**src/rtl/stage5_merge_module_pkg.sv**
```systemverilog
// stage5_merge_module_pkg: shared widths, FIFO depth and helpers for the stage-5 merge block.
package stage5_merge_module_pkg;
  localparam int MAX_MESSAGE_BITS      = 32;
  localparam int N_TYPE_CONTROL_W      = 4;
  localparam int MESSAGE_MUX_CONTROL_W = 4;
  localparam int MERGE_FIFO_DEPTH      = 8;
  localparam int OVF_CNT_W             = 16;
  function automatic logic [1:0] cnt3(input logic [2:0] v);
    return {1'b0, v[0]} + {1'b0, v[1]} + {1'b0, v[2]};
  endfunction
endpackage

```
**src/rtl/stage5_merge_module_fifo.sv**
```systemverilog
// msg_fifo_3w1r_module: FIFO with three prefix-packed write ports and one read port.
module msg_fifo_3w1r_module
  import stage5_merge_module_pkg::*;
#(
  parameter int W     = 40,
  parameter int DEPTH = 8,
  localparam int AW   = $clog2(DEPTH),
  localparam int CW   = AW + 1
) (
  input  logic          clk,
  input  logic          rst_n,
  input  logic [2:0]    wr_valid_i,
  input  logic [W-1:0]  wr_data_i [3],
  input  logic          admit_i,
  input  logic          rd_en_i,
  output logic [W-1:0]  rd_data_o,
  output logic [CW-1:0] count_o
);
  logic [W-1:0]  mem_q [DEPTH];
  logic [AW-1:0] wr_ptr_q, wr_ptr_d, rd_ptr_q, rd_ptr_d;
  logic [CW-1:0] count_q, count_d;
  logic [1:0]    nwr;
  logic          pop;
  always_comb begin
    nwr      = admit_i ? cnt3(wr_valid_i) : 2'd0;
    pop      = rd_en_i && (count_q != '0);
    wr_ptr_d = wr_ptr_q + AW'(nwr);
    rd_ptr_d = rd_ptr_q + AW'(pop);
    count_d  = count_q + CW'(nwr) - CW'(pop);
  end
  always_ff @(posedge clk or negedge rst_n) begin
    if (!rst_n) begin
      wr_ptr_q <= '0;
      rd_ptr_q <= '0;
      count_q  <= '0;
    end else begin
      wr_ptr_q <= wr_ptr_d;
      rd_ptr_q <= rd_ptr_d;
      count_q  <= count_d;
    end
  end
  // Storage is unreset; stale entries are hidden by count.
  always_ff @(posedge clk) begin
    for (int k = 0; k < 3; k++)
      if (admit_i && wr_valid_i[k]) mem_q[wr_ptr_q + AW'(k)] <= wr_data_i[k];
  end
  assign rd_data_o = mem_q[rd_ptr_q];
  assign count_o   = count_q;
endmodule

```
**src/rtl/stage5_merge_module.sv**
```systemverilog
// stage5_merge_module: merges three parallel message slots into one in-order stream, dropping beats that do not fit.
module stage5_merge_module
  import stage5_merge_module_pkg::*;
#(
  parameter int MSG_W  = MAX_MESSAGE_BITS,
  parameter int TYPE_W = N_TYPE_CONTROL_W,
  parameter int MUX_W  = MESSAGE_MUX_CONTROL_W,
  parameter int DEPTH  = MERGE_FIFO_DEPTH
) (
  input  logic                   clk,
  input  logic                   rst_n,
  input  logic                   message_en_in,
  input  logic [MSG_W-1:0]       message_1_in,
  input  logic [MSG_W-1:0]       message_2_in,
  input  logic [MSG_W-1:0]       message_3_in,
  input  logic [TYPE_W-1:0]      N_type_control_m1_in,
  input  logic [TYPE_W-1:0]      N_type_control_m2_in,
  input  logic [TYPE_W-1:0]      N_type_control_m3_in,
  input  logic [MUX_W-1:0]       message_mux_control_m1_in,
  input  logic [MUX_W-1:0]       message_mux_control_m2_in,
  input  logic [MUX_W-1:0]       message_mux_control_m3_in,
  output logic                   msg_valid_out,
  input  logic                   msg_ready_in,
  output logic [MSG_W-1:0]       msg_data_out,
  output logic [TYPE_W-1:0]      msg_type_out,
  output logic [MUX_W-1:0]       msg_mux_out,
  output logic                   almost_full_out,
  output logic [$clog2(DEPTH):0] level_out,
  output logic [OVF_CNT_W-1:0]   overflow_cnt_out
);
  localparam int CW = $clog2(DEPTH) + 1;
  localparam int EW = MUX_W + TYPE_W + MSG_W;
  logic [2:0]           present, wr_valid;
  logic [EW-1:0]        slot [3];
  logic [EW-1:0]        wr_data [3];
  logic [EW-1:0]        head;
  logic [1:0]           npush;
  logic [CW-1:0]        count, free;
  logic                 admit;
  logic [OVF_CNT_W-1:0] ovf_q, ovf_d;
  always_comb begin
    present = {message_mux_control_m3_in != '0, message_mux_control_m2_in != '0,
               message_mux_control_m1_in != '0} & {3{message_en_in}};
    slot[0] = {message_mux_control_m1_in, N_type_control_m1_in, message_1_in};
    slot[1] = {message_mux_control_m2_in, N_type_control_m2_in, message_2_in};
    slot[2] = {message_mux_control_m3_in, N_type_control_m3_in, message_3_in};
    npush   = cnt3(present);
    // Compaction: port k carries the (k+1)-th present slot in slot order.
    wr_data[0] = present[0] ? slot[0] : present[1] ? slot[1] : slot[2];
    wr_data[1] = (present[0] && present[1]) ? slot[1] : slot[2];
    wr_data[2] = slot[2];
    wr_valid   = {npush == 2'd3, npush >= 2'd2, npush >= 2'd1};
    free       = CW'(DEPTH) - count;
    admit      = CW'(npush) <= free;
    ovf_d      = (!admit && ovf_q != '1) ? ovf_q + OVF_CNT_W'(1) : ovf_q;
  end
  always_ff @(posedge clk or negedge rst_n) begin
    if (!rst_n) ovf_q <= '0;
    else        ovf_q <= ovf_d;
  end
  msg_fifo_3w1r_module #(.W(EW), .DEPTH(DEPTH)) u_fifo (
    .clk        (clk),
    .rst_n      (rst_n),
    .wr_valid_i (wr_valid),
    .wr_data_i  (wr_data),
    .admit_i    (admit),
    .rd_en_i    (msg_ready_in),
    .rd_data_o  (head),
    .count_o    (count)
  );
  assign msg_valid_out                            = count != '0;
  assign {msg_mux_out, msg_type_out, msg_data_out} = msg_valid_out ? head : '0;
  assign almost_full_out                          = free < CW'(3);
  assign level_out                                = count;
  assign overflow_cnt_out                         = ovf_q;
endmodule
```
**config.mk**
```make
export PLATFORM = ihp-sg13g2
export DESIGN_NAME = stage5_merge_module
export DESIGN_NICKNAME = d
export VERILOG_FILES = /design/src/rtl/stage5_merge_module_pkg.sv /design/src/rtl/stage5_merge_module_fifo.sv /design/src/rtl/stage5_merge_module.sv
export SDC_FILE = /design/constraint.sdc
export NUM_CORES = 1
export LEC_CHECK = 0
export ABC_AREA = 1
export BUFFER_PORTS_ARGS = -buffer_cell sg13g2_buf_2
export CAP_MARGIN = 15
export CORE_ASPECT_RATIO = 0.6
export CORE_MARGIN = 20
export CORE_UTILIZATION = 40
export CTS_CLUSTER_DIAMETER = 80
export CTS_CLUSTER_SIZE = 6
export DETAILED_ROUTE_END_ITERATION = 8
export GPL_ROUTABILITY_DRIVEN = 0
export PLACE_DENSITY = 0.65
export SYNTH_ARGS = -nofsm -noshare
export SYNTH_HDL_FRONTEND = slang
export SYNTH_SLANG_ARGS = --single-unit
```
**constraint.sdc**
```tcl
create_clock -name clk -period 6.22 [get_ports clk]
set_input_delay 1.866 -clock clk [delete_from_list [all_inputs] [get_ports clk]]
set_output_delay 1.866 -clock clk [all_outputs]
set_load 0.005 [all_outputs]
```
### After elaboration in Yosys (flattened, before gate mapping)

Memories as Yosys holds them, arrays and structs flattened.
Index checks and enable logic that the tools add are counted.

| operators by class | value |
|---|---|
| equality and inequality tests | 2 |
| bitwise logic cells | 1 |
| $add $sub $neg | 12 |
| reduce and logical (&&, ||, !) cells | 11 |
| multiplexer cells | 11 |
| order comparisons | 4 |

Operators with widths:

| kind | number |
|---|---|
| 40-bit 2-to-1 mux | 4 |
| 16-bit by 1-bit adder with 16-bit output (second input constant) | 1 |
| 16-bit != test (second input constant) | 1 |
| 4-bit nonzero test | 4 |
| 1-bit logical AND | 6 |
| 1-bit 2-to-1 mux | 6 |
| 1-bit by 1-bit adder with 2-bit output | 2 |
| 2-bit by 1-bit adder with 2-bit output | 2 |
| 4-bit by 2-bit adder with 4-bit output | 1 |
| 2-bit by 4-bit less-or-equal comparator with 1-bit output | 1 |
| 4-bit by 2-bit < comparator with 1-bit output (second input constant) | 1 |
| 4-bit by 1-bit subtractor with 4-bit output | 1 |
| 4-bit subtractor (first input constant) | 1 |
| 3-bit by 1-bit adder with 3-bit output | 1 |
| 3-bit by 1-bit adder with 3-bit output (second input constant) | 1 |
| 3-bit by 2-bit adder with 3-bit output | 1 |
| 3-bit by 2-bit adder with 3-bit output (second input constant) | 1 |
| 3-bit AND | 1 |
| 2-bit == test (second input constant) | 1 |
| 2-bit by 1-bit >= comparator with 1-bit output (second input constant) | 1 |
| 2-bit >= comparator (second input constant) | 1 |
| 2-bit 2-to-1 mux | 1 |
| 1-bit zero test | 1 |

| word-level totals | value |
|---|---|
| bits in writable memories | 320 |
| register bits | 26 |
| memories kept | 1 |
| bits of input ports | 124 |

Memories:

| name | depth | bits a word | rd ports | clocked after memory_dff | wr ports | RTL line | source |
|---|---|---|---|---|---|---|---|
| u_fifo.mem_q | 8 | 40 | 1 | 0 | 3 | stage5_merge_module_fifo.sv:19 | `logic [W-1:0] mem_q [DEPTH];` |

### Logic depth before layout (Yosys ltp)

Gate-level depths: netlist of the first run.

| depth | value |
|---|---|
| word-level depth | 10 |
| depth in mapped cells | 22 |

### Cells and area by module

A second synthesis of the first run with hierarchy kept.

| unflattened totals | value |
|---|---|
| cell total of the unflattened synthesis | 3649 |
| area total of the unflattened synthesis | 46093.5 um2 |

Modules (own cells, without submodules):

| module | cells each | times used | seq. area each (um2) | area each (um2) |
|---|---|---|---|---|
| msg_fifo_3w1r_module | 3220 | 1 | 16166.3 | 41444.6 |
| stage5_merge_module | 429 | 1 | 783.8 | 4648.9 |

### Least setup slack after synthesis of the first run

No wires, ideal clock.

| path | value |
|---|---|
| path type | input to register |
| from | in message_mux_control_m3_in[0] |
| to | mem u_fifo.mem_q[2][27] |
| arrival | 3166 ps |
| stages | 20 |
| setup slack | 2926 ps |
| data required time | 6092 ps |
| cells stage by stage | buf_8 -> nor2_2 -> nand2_2 -> nand3_1 -> buf_2 -> nand2_1 -> nand2_1 -> nand3_1 -> nand2_2 -> a21oi_1 -> buf_4 -> nand2_1 -> buf_4 -> inv_4 -> a21o_1 -> nor2_1 -> buf_8 -> buf_4 -> nand2_1 -> o21ai_1 |

RTL lines:

| what | RTL line | source |
|---|---|---|
| start, declared | stage5_merge_module.sv:21 | `input logic [MUX_W-1:0] message_mux_control_m3_in,` |
| end, declared | stage5_merge_module_fifo.sv:19 |  |

### Worst setup path after layout of the first run

| path | value |
|---|---|
| from | reg u_fifo.count_q[0], in the netlist u_fifo.count_o[0] |
| to | out msg_data_out[4] |

| on the way | value |
|---|---|
| word-level cells in the longest chain between the ends | 2 |

Ends and longest elaborated chain:

| what | RTL line | source |
|---|---|---|
| start, declared | stage5_merge_module_fifo.sv:21 | `logic [CW-1:0] count_q, count_d;` |
| start signal, assigned | stage5_merge_module_fifo.sv:39 | `count_q <= count_d;` |
| 4-bit nonzero test | stage5_merge_module.sv:71 | `assign msg_valid_out = count != '0;` |
| 40-bit 2-to-1 mux | stage5_merge_module.sv:72 | `assign {msg_mux_out, msg_type_out, msg_data_out} = msg_valid_out ? head : '0;` |
| end, declared | stage5_merge_module.sv:24 | `output logic [MSG_W-1:0] msg_data_out,` |

Every way passes these cells.

==> impl_metrics.yaml, run 1 <==
timing:
  tns_ns: 0
  finalHoldViolations: 0
  slew_headroom_pct: 65.72
  min_period_ns: 4.755
  tightest_slew_ns: 0.8595
  setup_viol: 0
  setup_slack_ns: 1.465
  hold-worst-slack_ns: 0.2937
  rsz0062_at_grt: "false"
  fin_skew_ns: 0.02148
  drv_fanout: 1
  fin_crit_sh_pct: 76.45
  slew_violations: 0
  timing.fmax_mhz: 210.3
layout:
  final.fill_count: 6979
  nets: 4216
  fin_cells: 4101
  final_core_util_pct: 45.94
  fin_area_um2: 51520
  area_delta_synth_final_pct: 12.54
  drive_gt1_share_pct: 8.394
die:
  die_area_um2: 144000
  taps: 0
  fp.coreArea_um2: 112200
  rows: 68
  ios: 186
  die_h_um: 302.1
  initial_utilization_pct: 40.82
  die_width_um: 476.8
synthesis:
  synth_most_common_cell: "a21oi_1"
  ys_seq_area_share_pct: 37.03
  ys.flop_type: "dfrbpq_1"
  yosys_warnings: 1
  synth.distinct_cells: 34
  postSynthAreaPerCell_um2: 12.99
  syn_inst: 3524
  synth_top_cell_area_share_pct: 37.03
  synthTopCellsByArea: "dfrbpq_1, a21oi_1, o21ai_1, nand2_1, nor2_1"
  synth_seq_cells: 346
  synth_largest_area_cell: "dfrbpq_1"
  netlist_top_cells_count: "a21oi_1, nand2_1, o21ai_1"
  syn_area_um2: 45780
grt:
  antenna_found_initial: 0
  grt_pass1_wl_um: 214100
  grt-ovfl-total: 0
  grt_pass1_vias: 26300
  grt_max_degree: 17
  grt_use_total_pct: 13.48
status:
  failed_checks: "max-fanout violations"
  status: "finished, violations left"
cts:
  cts_sinks: 346
  postCtsSetupBuffers: 0
  root_buffer: "buf_16"
  clk_latency_ns: 0.34
  ctsResizeCount: 0
  cts.reportedPaths.clkPinSlew_ns: 0.02
  h-tree-depth: 4
  cts_tree: "done"
  cts_buffers: 76
  clock_path_buffers: 3
  postCtsHoldBufs: 0
drt:
  routedWlPerCell_um: 37.61
  firstDrtPassIters: 5
  drt-initial-drc-count: 2142
  drt-total-wl_um: 154200
  vias_per_cell: 6.632
  ant_nets: 0
  drc: 0
  via_count: 27200
setup_path:
  critPathMaxStageDelay_ns: 0.57
  path_cells: "nor2_1 -> inv_1 -> nor2_1 -> inv_1 -> buf_1 -> buf_1 -> o21ai_1 -> a21oi_1 -> buf_2"
  cp_max_fo: 8
  setup.worst_path.start_class: "flop"
  slowest_stage: "nor2_1"
  rrSetupSlack_ns: 3.34
  path_buf_inv: 5
  crit_path_end_kind: "primary output"
  crit_type: "flop to primary output"
  required_ns: 4.35
  critical_path_arrival_ns: 2.89
  cp_top_family: "buffers and inverters"
placed_design:
  pre_cts_slack_ns: 1.463
  dp_hpwl_um: 124600
  placed_cells: 4014
  placed_area_um2: 47780
  io_buffers: 185
hold_path:
  hp-class: "flop to flop"
power:
  total_power_mw: 13.09
  ir_drop_v: 0.01488
  power_density_nw_per_um2: 254.0
  cellLeakagePower_nw: 4037
job:
  drv_cap: 0
-- report_power, final --
part	internal [mW]	total (mW)	switching [mW]
sequential	4.51	4.87	0.364
combinational	1.67	5.43	3.76
clock	1.91	2.78	0.867
total	8.09	13.1	4.99
-- worst paths after layout --
kind / start / end / cells after the start
worst max-delay path: u_fifo.count_o[0] / msg_data_out[4] / 9
worst min-delay path: overflow_cnt_out[4] / overflow_cnt_out[4] / 1
worst max register to register: u_fifo.count_o[0] / u_fifo.mem_q[2][31] / 14
worst min register to register: overflow_cnt_out[4] / overflow_cnt_out[4] / 1
max in group asynchronous: rst_n / overflow_cnt_out[2] / 3
min in group asynchronous: rst_n / u_fifo.count_o[2] / 1
-- state kept, by name, summed over array words and instances (netlist names) --
signal / count
u_fifo.mem_q: 320
overflow_cnt_out: 16
u_fifo.count_o: 4
u_fifo.rd_ptr_q: 3
u_fifo.wr_ptr_q: 3
-- layout by cell type, fill, tap and decap left out, types with 3 or more instances in the layout --
master     count
antennanp      3
a21oi_1      651
a22oi_1      191
nand3_1       67
inv_8          6
tiehi        320
buf_2        190
nor2b_1       11
xnor2_1       17
a221oi_1      60
nand2b_1      41
inv_4         11
dfrbpq_1     346
mux2_1        25
nand2_1      457
buf_1        391
a21o_1        49
buf_16        81
nor2_1       372
a21oi_2        5
nand2_2       18
inv_2          6
nor3_1        10
inv_1        290
o21ai_1      445
nor2b_2        9
nor2_2        14
xor2_1         5
-- cell type report --
type | count | area [um2] | share of cell area [%]
multi-input combinational | 2455 | 22100 | 42.90
sequential | 346 | 16950 | 32.90
timing repair buffer | 581 | 4561 | 8.853
clock buffer | 83 | 3721 | 7.223
tie | 320 | 2322 | 4.508
inverter | 312 | 1843 | 3.578
antenna | 3 | 16.33 | 0.03169
clock inverter | 1 | 7.258 | 0.01409
-- cell families (layout without fill, tap and decap cells) --
kind of cell	Yosys count	count (layout)	share of synthesized area (%)
and+or+nand+nor	1007	1007	16.91
DFF	346	346	37.03
buffers and inverters	722	977	14.69
AOI/OAI and AO/OA	1401	1401	29.67
muxes	25	25	0.9909
xor gates and xnor gates	22	22	0.6976
other	1	323	0.01585
-- metal layers --
metal,vias up,global-route usage [%],wire [um]
Metal5,-,0.2005,1165
Metal3,1458,27.04,83950
Metal1,12920,-,-
Metal4,87,0.4121,10050
Metal2,12730,26.00,59060
-- worst register-to-register path: stages, from the launching register on --
cell      delay, ns
dfrbpq_1       0.30
nor2_1         0.08
inv_1          0.07
o21ai_1        0.06
a21oi_1        0.23
nand3_1        0.45
nand2_2        0.18
inv_2          0.06
a21o_1         0.11
nor2_1         0.39
buf_1          0.27
buf_1          0.20
buf_1          0.20
nand2_1        0.09
o21ai_1        0.05
(Power assumes the default switching activity.)
==> run 2, diff against run 1 <==
--- a/config.mk
+++ b/config.mk
@@ -5,7 +5,7 @@
 export SDC_FILE = /design/constraint.sdc
 export NUM_CORES = 1
 export LEC_CHECK = 0
-export ABC_AREA = 1
+export ABC_AREA = 0
 export BUFFER_PORTS_ARGS = -buffer_cell sg13g2_buf_2
 export CAP_MARGIN = 15
 export CORE_ASPECT_RATIO = 0.6
@@ -15,7 +15,7 @@
 export CTS_CLUSTER_SIZE = 6
 export DETAILED_ROUTE_END_ITERATION = 8
 export GPL_ROUTABILITY_DRIVEN = 0
-export PLACE_DENSITY = 0.65
+export PLACE_DENSITY = 0.68
 export SYNTH_ARGS = -nofsm -noshare
 export SYNTH_HDL_FRONTEND = slang
 export SYNTH_SLANG_ARGS = --single-unit
==> constraint.sdc (replaced) <==
create_clock -name clk -period 4.15 [get_ports clk]
set_input_delay 1.245 -clock clk [delete_from_list [all_inputs] [get_ports clk]]
set_output_delay 1.245 -clock clk [all_outputs]
set_load 0.005 [all_outputs]
==> run 2 against run 1 <==
- the flow still finishes with violations (max-fanout violations)
- clock power is 49% higher
- register-to-register slack worse by 1.8 ns
- routed wire length is 14% lower
- synthesized cell count is 23% lower
- worst setup slack worse by 0.92 ns
- die area is 5.0% lower
- combinational power is 24% higher
- cell area is 3.0% lower
- global-route usage is 1.2 points lower
- critical path depth is 2 higher
- count of clock-buffer cells in the layout is 2 lower
- highest routed layer unchanged
==> impl_metrics.yaml, run 2 <==
status:
  status: "finished, violations left"
  failed_checks: "max-fanout violations"
layout:
  fin_area_um2: 49970
  drive_gt1_share_pct: 10.24
  diodes: 0
  final.fill_count: 6186
  largest_reg_flops: 320
  top_register: "u_fifo.mem_q"
  nets: 3400
  final_cell_mix: "dfrbpq_1, tiehi, buf_1, nand2_1, mux2_1"
  regArea_um2: 16950
  area_delta_synth_final_pct: 15.64
  final_core_util_pct: 47.26
  multiInputGateArea_um2: 21700
  final_common_cell: "dfrbpq_1"
hold_path:
  whs_endpoint: "overflow_cnt_out[10]"
  hp-class: "flop to flop"
  worstHoldStart: "overflow_cnt_out[10]"
  holdPathStages: 1
grt:
  grt_pass1_wl_um: 187100
  grt_use_total_pct: 12.27
  antenna_found_initial: 0
  grt-ovfl-total: 0
  grt_max_degree: 17
  grt_pass1_vias: 22500
job:
  drv_cap: 0
die:
  rows: 66
  die_width_um: 464.3
  fp.coreArea_um2: 105700
  die_h_um: 294.6
  taps: 0
  ios: 186
  initial_utilization_pct: 40.86
  die_area_um2: 136800
drt:
  metal4_length_um: 6820
  drt-total-wl_um: 132800
  route.metal3.wl_um: 68280
  vias_per_cell: 6.832
  drc: 0
  ant_nets: 0
  via_count: 22420
  routedWlPerCell_um: 40.47
  firstDrtPassIters: 5
  wl_metal2_um: 55790
  drt-initial-drc-count: 1700
synthesis:
  yosys_warnings: 1
  synth_seq_cells: 346
  syn_inst: 2716
  syn_area_um2: 43210
  synthTopCellsByArea: "dfrbpq_1, mux2_1, mux4_1, nand2_1, o21ai_1"
  synth_top_cell_area_share_pct: 39.23
  synth.distinct_cells: 38
  netlist_top_cells_count: "dfrbpq_1, nand2_1, mux2_1"
  ys.flop_type: "dfrbpq_1"
  postSynthAreaPerCell_um2: 15.91
  ys_seq_area_share_pct: 39.23
  synth_most_common_cell: "dfrbpq_1"
  synth_largest_area_cell: "dfrbpq_1"
timing:
  tightest_slew_ns: 0.6866
  drv_fanout: 1
  slew_headroom_pct: 72.62
  finalHoldViolations: 0
  setup_viol: 0
  fin_crit_sh_pct: 86.81
  slew_violations: 0
  fin_skew_ns: 0.009119
  rsz0062_at_grt: "false"
  tns_ns: 0
  setup_slack_ns: 0.5472
  timing.fmax_mhz: 277.6
  min_period_ns: 3.603
cts:
  postCtsHoldBufs: 0
  cts_tree: "done"
  root_buffer: "buf_16"
  clock_path_buffers: 3
  postCtsSetupBuffers: 0
  h-tree-depth: 4
  ctsResizeCount: 0
  cts.reportedPaths.clkPinSlew_ns: 0.02
  cts_sinks: 346
  clk_latency_ns: 0.32
  cts_buffers: 75
power:
  cellLeakagePower_nw: 3795
  swShare_pct: 30.70
  power_density_nw_per_um2: 365.3
  total_power_mw: 18.25
  p_seq_share_pct: 40.5
  pwr-share-clk_pct: 22.6
  ir_drop_v: 0.01236
  switching_power_mw: 5.604
  pwr-share-comb_pct: 36.9
  intPower_mw: 12.65
placed_design:
  dp_hpwl_um: 103300
  placed_area_um2: 46290
  io_buffers: 185
  pre_cts_slack_ns: 0.3262
setup_path:
  r2r_start: "u_fifo.count_o[2]"
  cp_top_family: "simple AND/OR/NAND/NOR gates"
  crit_type: "input port to flop"
  path_buf_inv: 3
  reg2reg_to: "u_fifo.mem_q[5][2]"
  critical_path_arrival_ns: 3.80
  slowest_stage: "or2_1"
  required_ns: 4.34
  setup.worst_path.start_class: "input port"
  critPathMaxStageDelay_ns: 0.45
  cp_max_fo: 8
  crit_path_end_kind: "flop"
  path_cells: "buf_2 -> or4_1 -> buf_2 -> o21ai_1 -> nand3_1 -> nand3_1 -> nand3_1 -> o21ai_1 -> or2_1 -> buf_4 -> o21ai_1"
  rrSetupSlack_ns: 1.57
  r2r_cells: 8
run 2: stage by stage:
stage	std cells	hold slack, ns
finish	3281	0.2843
global route	3281	0.2999
CTS	3281	0.2884
detailed placement	3199	0.2812
global placement	3199	0.2775
floorplan	3035	0.2650
run 2: worst max path at each step:
stage / end / startpoint / cells after the start / slack (ns)
final: u_fifo.mem_q[5][4] / message_mux_control_m2_in[2] / 11 / 0.55
after global routing: u_fifo.mem_q[5][4] / message_mux_control_m2_in[2] / 11 / 0.46
after CTS: u_fifo.mem_q[5][4] / message_mux_control_m2_in[2] / 11 / 0.70
after detailed placement: u_fifo.mem_q[5][14] / message_mux_control_m2_in[2] / 11 / 0.33
after global placement: u_fifo.mem_q[7][26] / message_mux_control_m2_in[2] / 12 / 0.41
after floorplan: u_fifo.mem_q[3][0] / message_mux_control_m2_in[2] / 16 / 1.18
run 2: final cells by class:
| class | instances | area share (%) |
|---|---|---|
| Clock buffer | 81 | 7.353 |
| Clock inverter | 1 | 0.01452 |
| Inverter | 151 | 1.645 |
| Multi-Input combinational cell | 1835 | 43.43 |
| Sequential cell | 346 | 33.92 |
| Tie cell | 320 | 4.648 |
| Timing Repair Buffer | 547 | 8.991 |
run 2: power groups by stage:
stage                     registers [mW]  logic [mW]  clock network, mW
final                               7.39        6.73               4.13
after global routing                7.48        7.24               4.24
after CTS                           7.36        6.62               4.10
after detailed placement            7.39        6.58                  0
after global placement              7.37        6.52                  0
after floorplan                     7.08        4.84                  0
run 2: metal layers:
metal,GRT usage (%),part of all wire (%)
Metal5,0.4184,1.4
Metal4,0.5135,5.1
Metal3,23.22,51
Metal2,25.00,42
run 2: kinds of logic (layout without fill, tap and decap cells):
| group | Yosys count | in the layout | share of synthesized area, % |
|---|---|---|---|
| compound gates | 701 | 701 | 17.04 |
| xor+xnor | 27 | 27 | 0.9071 |
| buf+inv | 534 | 780 | 10.54 |
| flops | 346 | 346 | 39.23 |
| mux | 322 | 322 | 17.22 |
| other cells | 1 | 320 | 0.01680 |
| simple gates | 785 | 785 | 15.05 |
==> run 3, diff against run 2 <==
--- a/config.mk
+++ b/config.mk
@@ -5,17 +5,16 @@
 export SDC_FILE = /design/constraint.sdc
 export NUM_CORES = 1
 export LEC_CHECK = 0
-export ABC_AREA = 0
+export ABC_AREA = 1
 export BUFFER_PORTS_ARGS = -buffer_cell sg13g2_buf_2
 export CAP_MARGIN = 15
 export CORE_ASPECT_RATIO = 0.6
 export CORE_MARGIN = 20
 export CORE_UTILIZATION = 40
-export CTS_CLUSTER_DIAMETER = 80
-export CTS_CLUSTER_SIZE = 6
+export CTS_CLUSTER_DIAMETER = 120
 export DETAILED_ROUTE_END_ITERATION = 8
 export GPL_ROUTABILITY_DRIVEN = 0
-export PLACE_DENSITY = 0.68
+export PLACE_DENSITY = 0.67
 export SYNTH_ARGS = -nofsm -noshare
 export SYNTH_HDL_FRONTEND = slang
 export SYNTH_SLANG_ARGS = --single-unit
==> run 3 against run 2 <==
- the run now ends clean
- sequential cell count did not move
- final cell count rose by 25%
- combinational power rose by 20%
- count of clock-buffer cells in the layout fell by 23
- first-iteration DRC count rose by 23%
- die area rose by 5.3%
- cell area rose by 1.8%
- power rose by 1.7%
- sequential power fell by 0.9%
- clock power fell by 23%
- largest power group is now combinational logic
==> impl_metrics.yaml, run 3 (synthesized netlist as in run 1, its figures left out) <==
cts:
  cts_sinks: 346
  h-tree-depth: 3
  cts.reportedPaths.clkPinSlew_ns: 0.02
  postCtsHoldBufs: 0
  cts_buffers: 53
  ctsResizeCount: 0
  postCtsSetupBuffers: 0
  clk_latency_ns: 0.30
  root_buffer: "buf_16"
  cts_tree: "done"
  clock_path_buffers: 3
placed_design:
  placed_cells: 4056
  dp_hpwl_um: 122700
  pre_cts_slack_ns: 0.3061
  io_buffers: 185
power:
  total_power_mw: 18.57
  ir_drop_v: 0.01074
  cellLeakagePower_nw: 4034
  power_density_nw_per_um2: 365.1
timing:
  rsz0062_at_grt: "false"
  slew_headroom_pct: 62.94
  timing.fmax_mhz: 276.0
  drv_fanout: 0
  fin_crit_sh_pct: 87.31
  setup_slack_ns: 0.5266
  hold-worst-slack_ns: 0.2948
  fin_skew_ns: 0.01308
  min_period_ns: 3.623
  tightest_slew_ns: 0.9293
  finalHoldViolations: 0
  tns_ns: 0
  slew_violations: 0
  setup_viol: 0
grt:
  antenna_found_initial: 0
  grt-ovfl-total: 0
  grt_use_total_pct: 13.09
  grt_pass1_vias: 25940
  grt_pass1_wl_um: 208600
  grt_max_degree: 9
setup_path:
  setup.worst_path.start_class: "flop"
  r2r_cells: 11
  reg2reg_to: "u_fifo.mem_q[0][26]"
  critPathMaxStageDelay_ns: 0.28
  path_cells: "buf_2 -> buf_2 -> buf_1 -> buf_1 -> buf_1 -> mux2_1 -> a22oi_1 -> a21oi_1 -> buf_2"
  rrSetupSlack_ns: 1.43
  required_ns: 2.90
  critical_path_arrival_ns: 2.38
  cp_top_family: "buffers and inverters"
  crit_type: "flop to primary output"
  crit_path_end_kind: "primary output"
  slowest_stage: "buf_1"
  cp_max_fo: 8
  r2r_start: "u_fifo.count_o[0]"
  path_buf_inv: 6
drt:
  drt-total-wl_um: 150500
  routedWlPerCell_um: 36.58
  firstDrtPassIters: 5
  drt-initial-drc-count: 2090
  vias_per_cell: 6.530
  drc: 0
  route.metal3.wl_um: 79290
  ant_nets: 0
  metal4_length_um: 9005
  wl_metal2_um: 59080
  highest-signal-layer: "Metal5"
  via_count: 26870
die:
  die_width_um: 476.8
  rows: 68
  fp.coreArea_um2: 112200
  ios: 186
  die_h_um: 302.1
  die_area_um2: 144000
  taps: 0
  initial_utilization_pct: 40.82
layout:
  drive_gt1_share_pct: 8.483
  final_cell_mix: "a21oi_1, nand2_1, o21ai_1, buf_1, nor2_1"
  fin_cells: 4115
  nets: 4235
  largest_reg_flops: 320
  final_common_cell: "a21oi_1"
  area_delta_synth_final_pct: 11.08
  top_register: "u_fifo.mem_q"
hold_path:
  whs_endpoint: "u_fifo.mem_q[2][21]"
  holdPathStages: 2
  hp-class: "flop to flop"
  worstHoldStart: "u_fifo.mem_q[2][21]"
job:
  drv_cap: 0
status:
  status: "complete, no violations"
## run 3: cell types whose count changed in the layout (fill, tap and decap cells not counted), sizes merged, moves of 60 or more
cell,delta
mux4,-80
nand2,+176
inv,+160
nand2b,-60
o21ai,+224
mux2,-217
nor2,+252
a21oi,+490
## run 3: power by group
part / switching (mW) / total (mW) / internal, mW
logic: 5.48 / 8.09 / 2.61
clock network: 1.12 / 3.16 / 2.03
registers: 0.560 / 7.32 / 6.76
total: 7.16 / 18.6 / 11.4
## run 3: worst max-delay path by stage
stage / endpoint / startpoint / depth (start not counted) / slack (ns)
finish: msg_mux_out[3] / u_fifo.rd_ptr_q[2] / 9 / 0.53
global route: msg_data_out[25] / u_fifo.rd_ptr_q[2] / 9 / 0.38
CTS: msg_data_out[25] / u_fifo.rd_ptr_q[2] / 9 / 0.51
detailed placement: u_fifo.mem_q[6][27] / message_mux_control_m3_in[1] / 16 / 0.31
global placement: u_fifo.mem_q[6][27] / message_mux_control_m3_in[1] / 16 / 0.36
floorplan: u_fifo.mem_q[2][27] / message_mux_control_m3_in[0] / 20 / 1.48
## run 3: final cells by class
cell class              instances  area (um2)
fillers                      7129       61300
multi-input cells            2455       22100
flip-flops and latches        346       16950
repair buffers                623        5002
clock buffers                  58        2631
tie cells                     320        2322
inverters                     312        1843
diodes                          1       5.443
## run 3: per-layer routing
layer,global-route usage (%),up-vias
Metal4,0.3267,154
Metal1,-,12960
Metal5,0.6855,-
Metal3,25.56,1324
Metal2,25.60,12440
## run 3: metrics by stage
| stage | utilization (%) | instance area (um2) |
|---|---|---|
| 6_report | 45.35 | 50860 |
| 5_1_grt | 45.34 | 50850 |
| 4_1_cts | 45.34 | 50850 |
| 3_5_place_dp | 42.99 | 48220 |
| 3_3_place_gp | 42.99 | 48220 |
| 2_1_floorplan | - | 48100 |
## run 3: worst register-to-register path: cells and delay by family (launching register included)
| family | cells | stage delay [ns] |
|---|---|---|
| DFF | 1 | 0.33 |
| AOI/OAI and AO/OA | 4 | 0.61 |
| and+or+nand+nor | 4 | 1.13 |
| buffers and inverters | 3 | 0.53 |
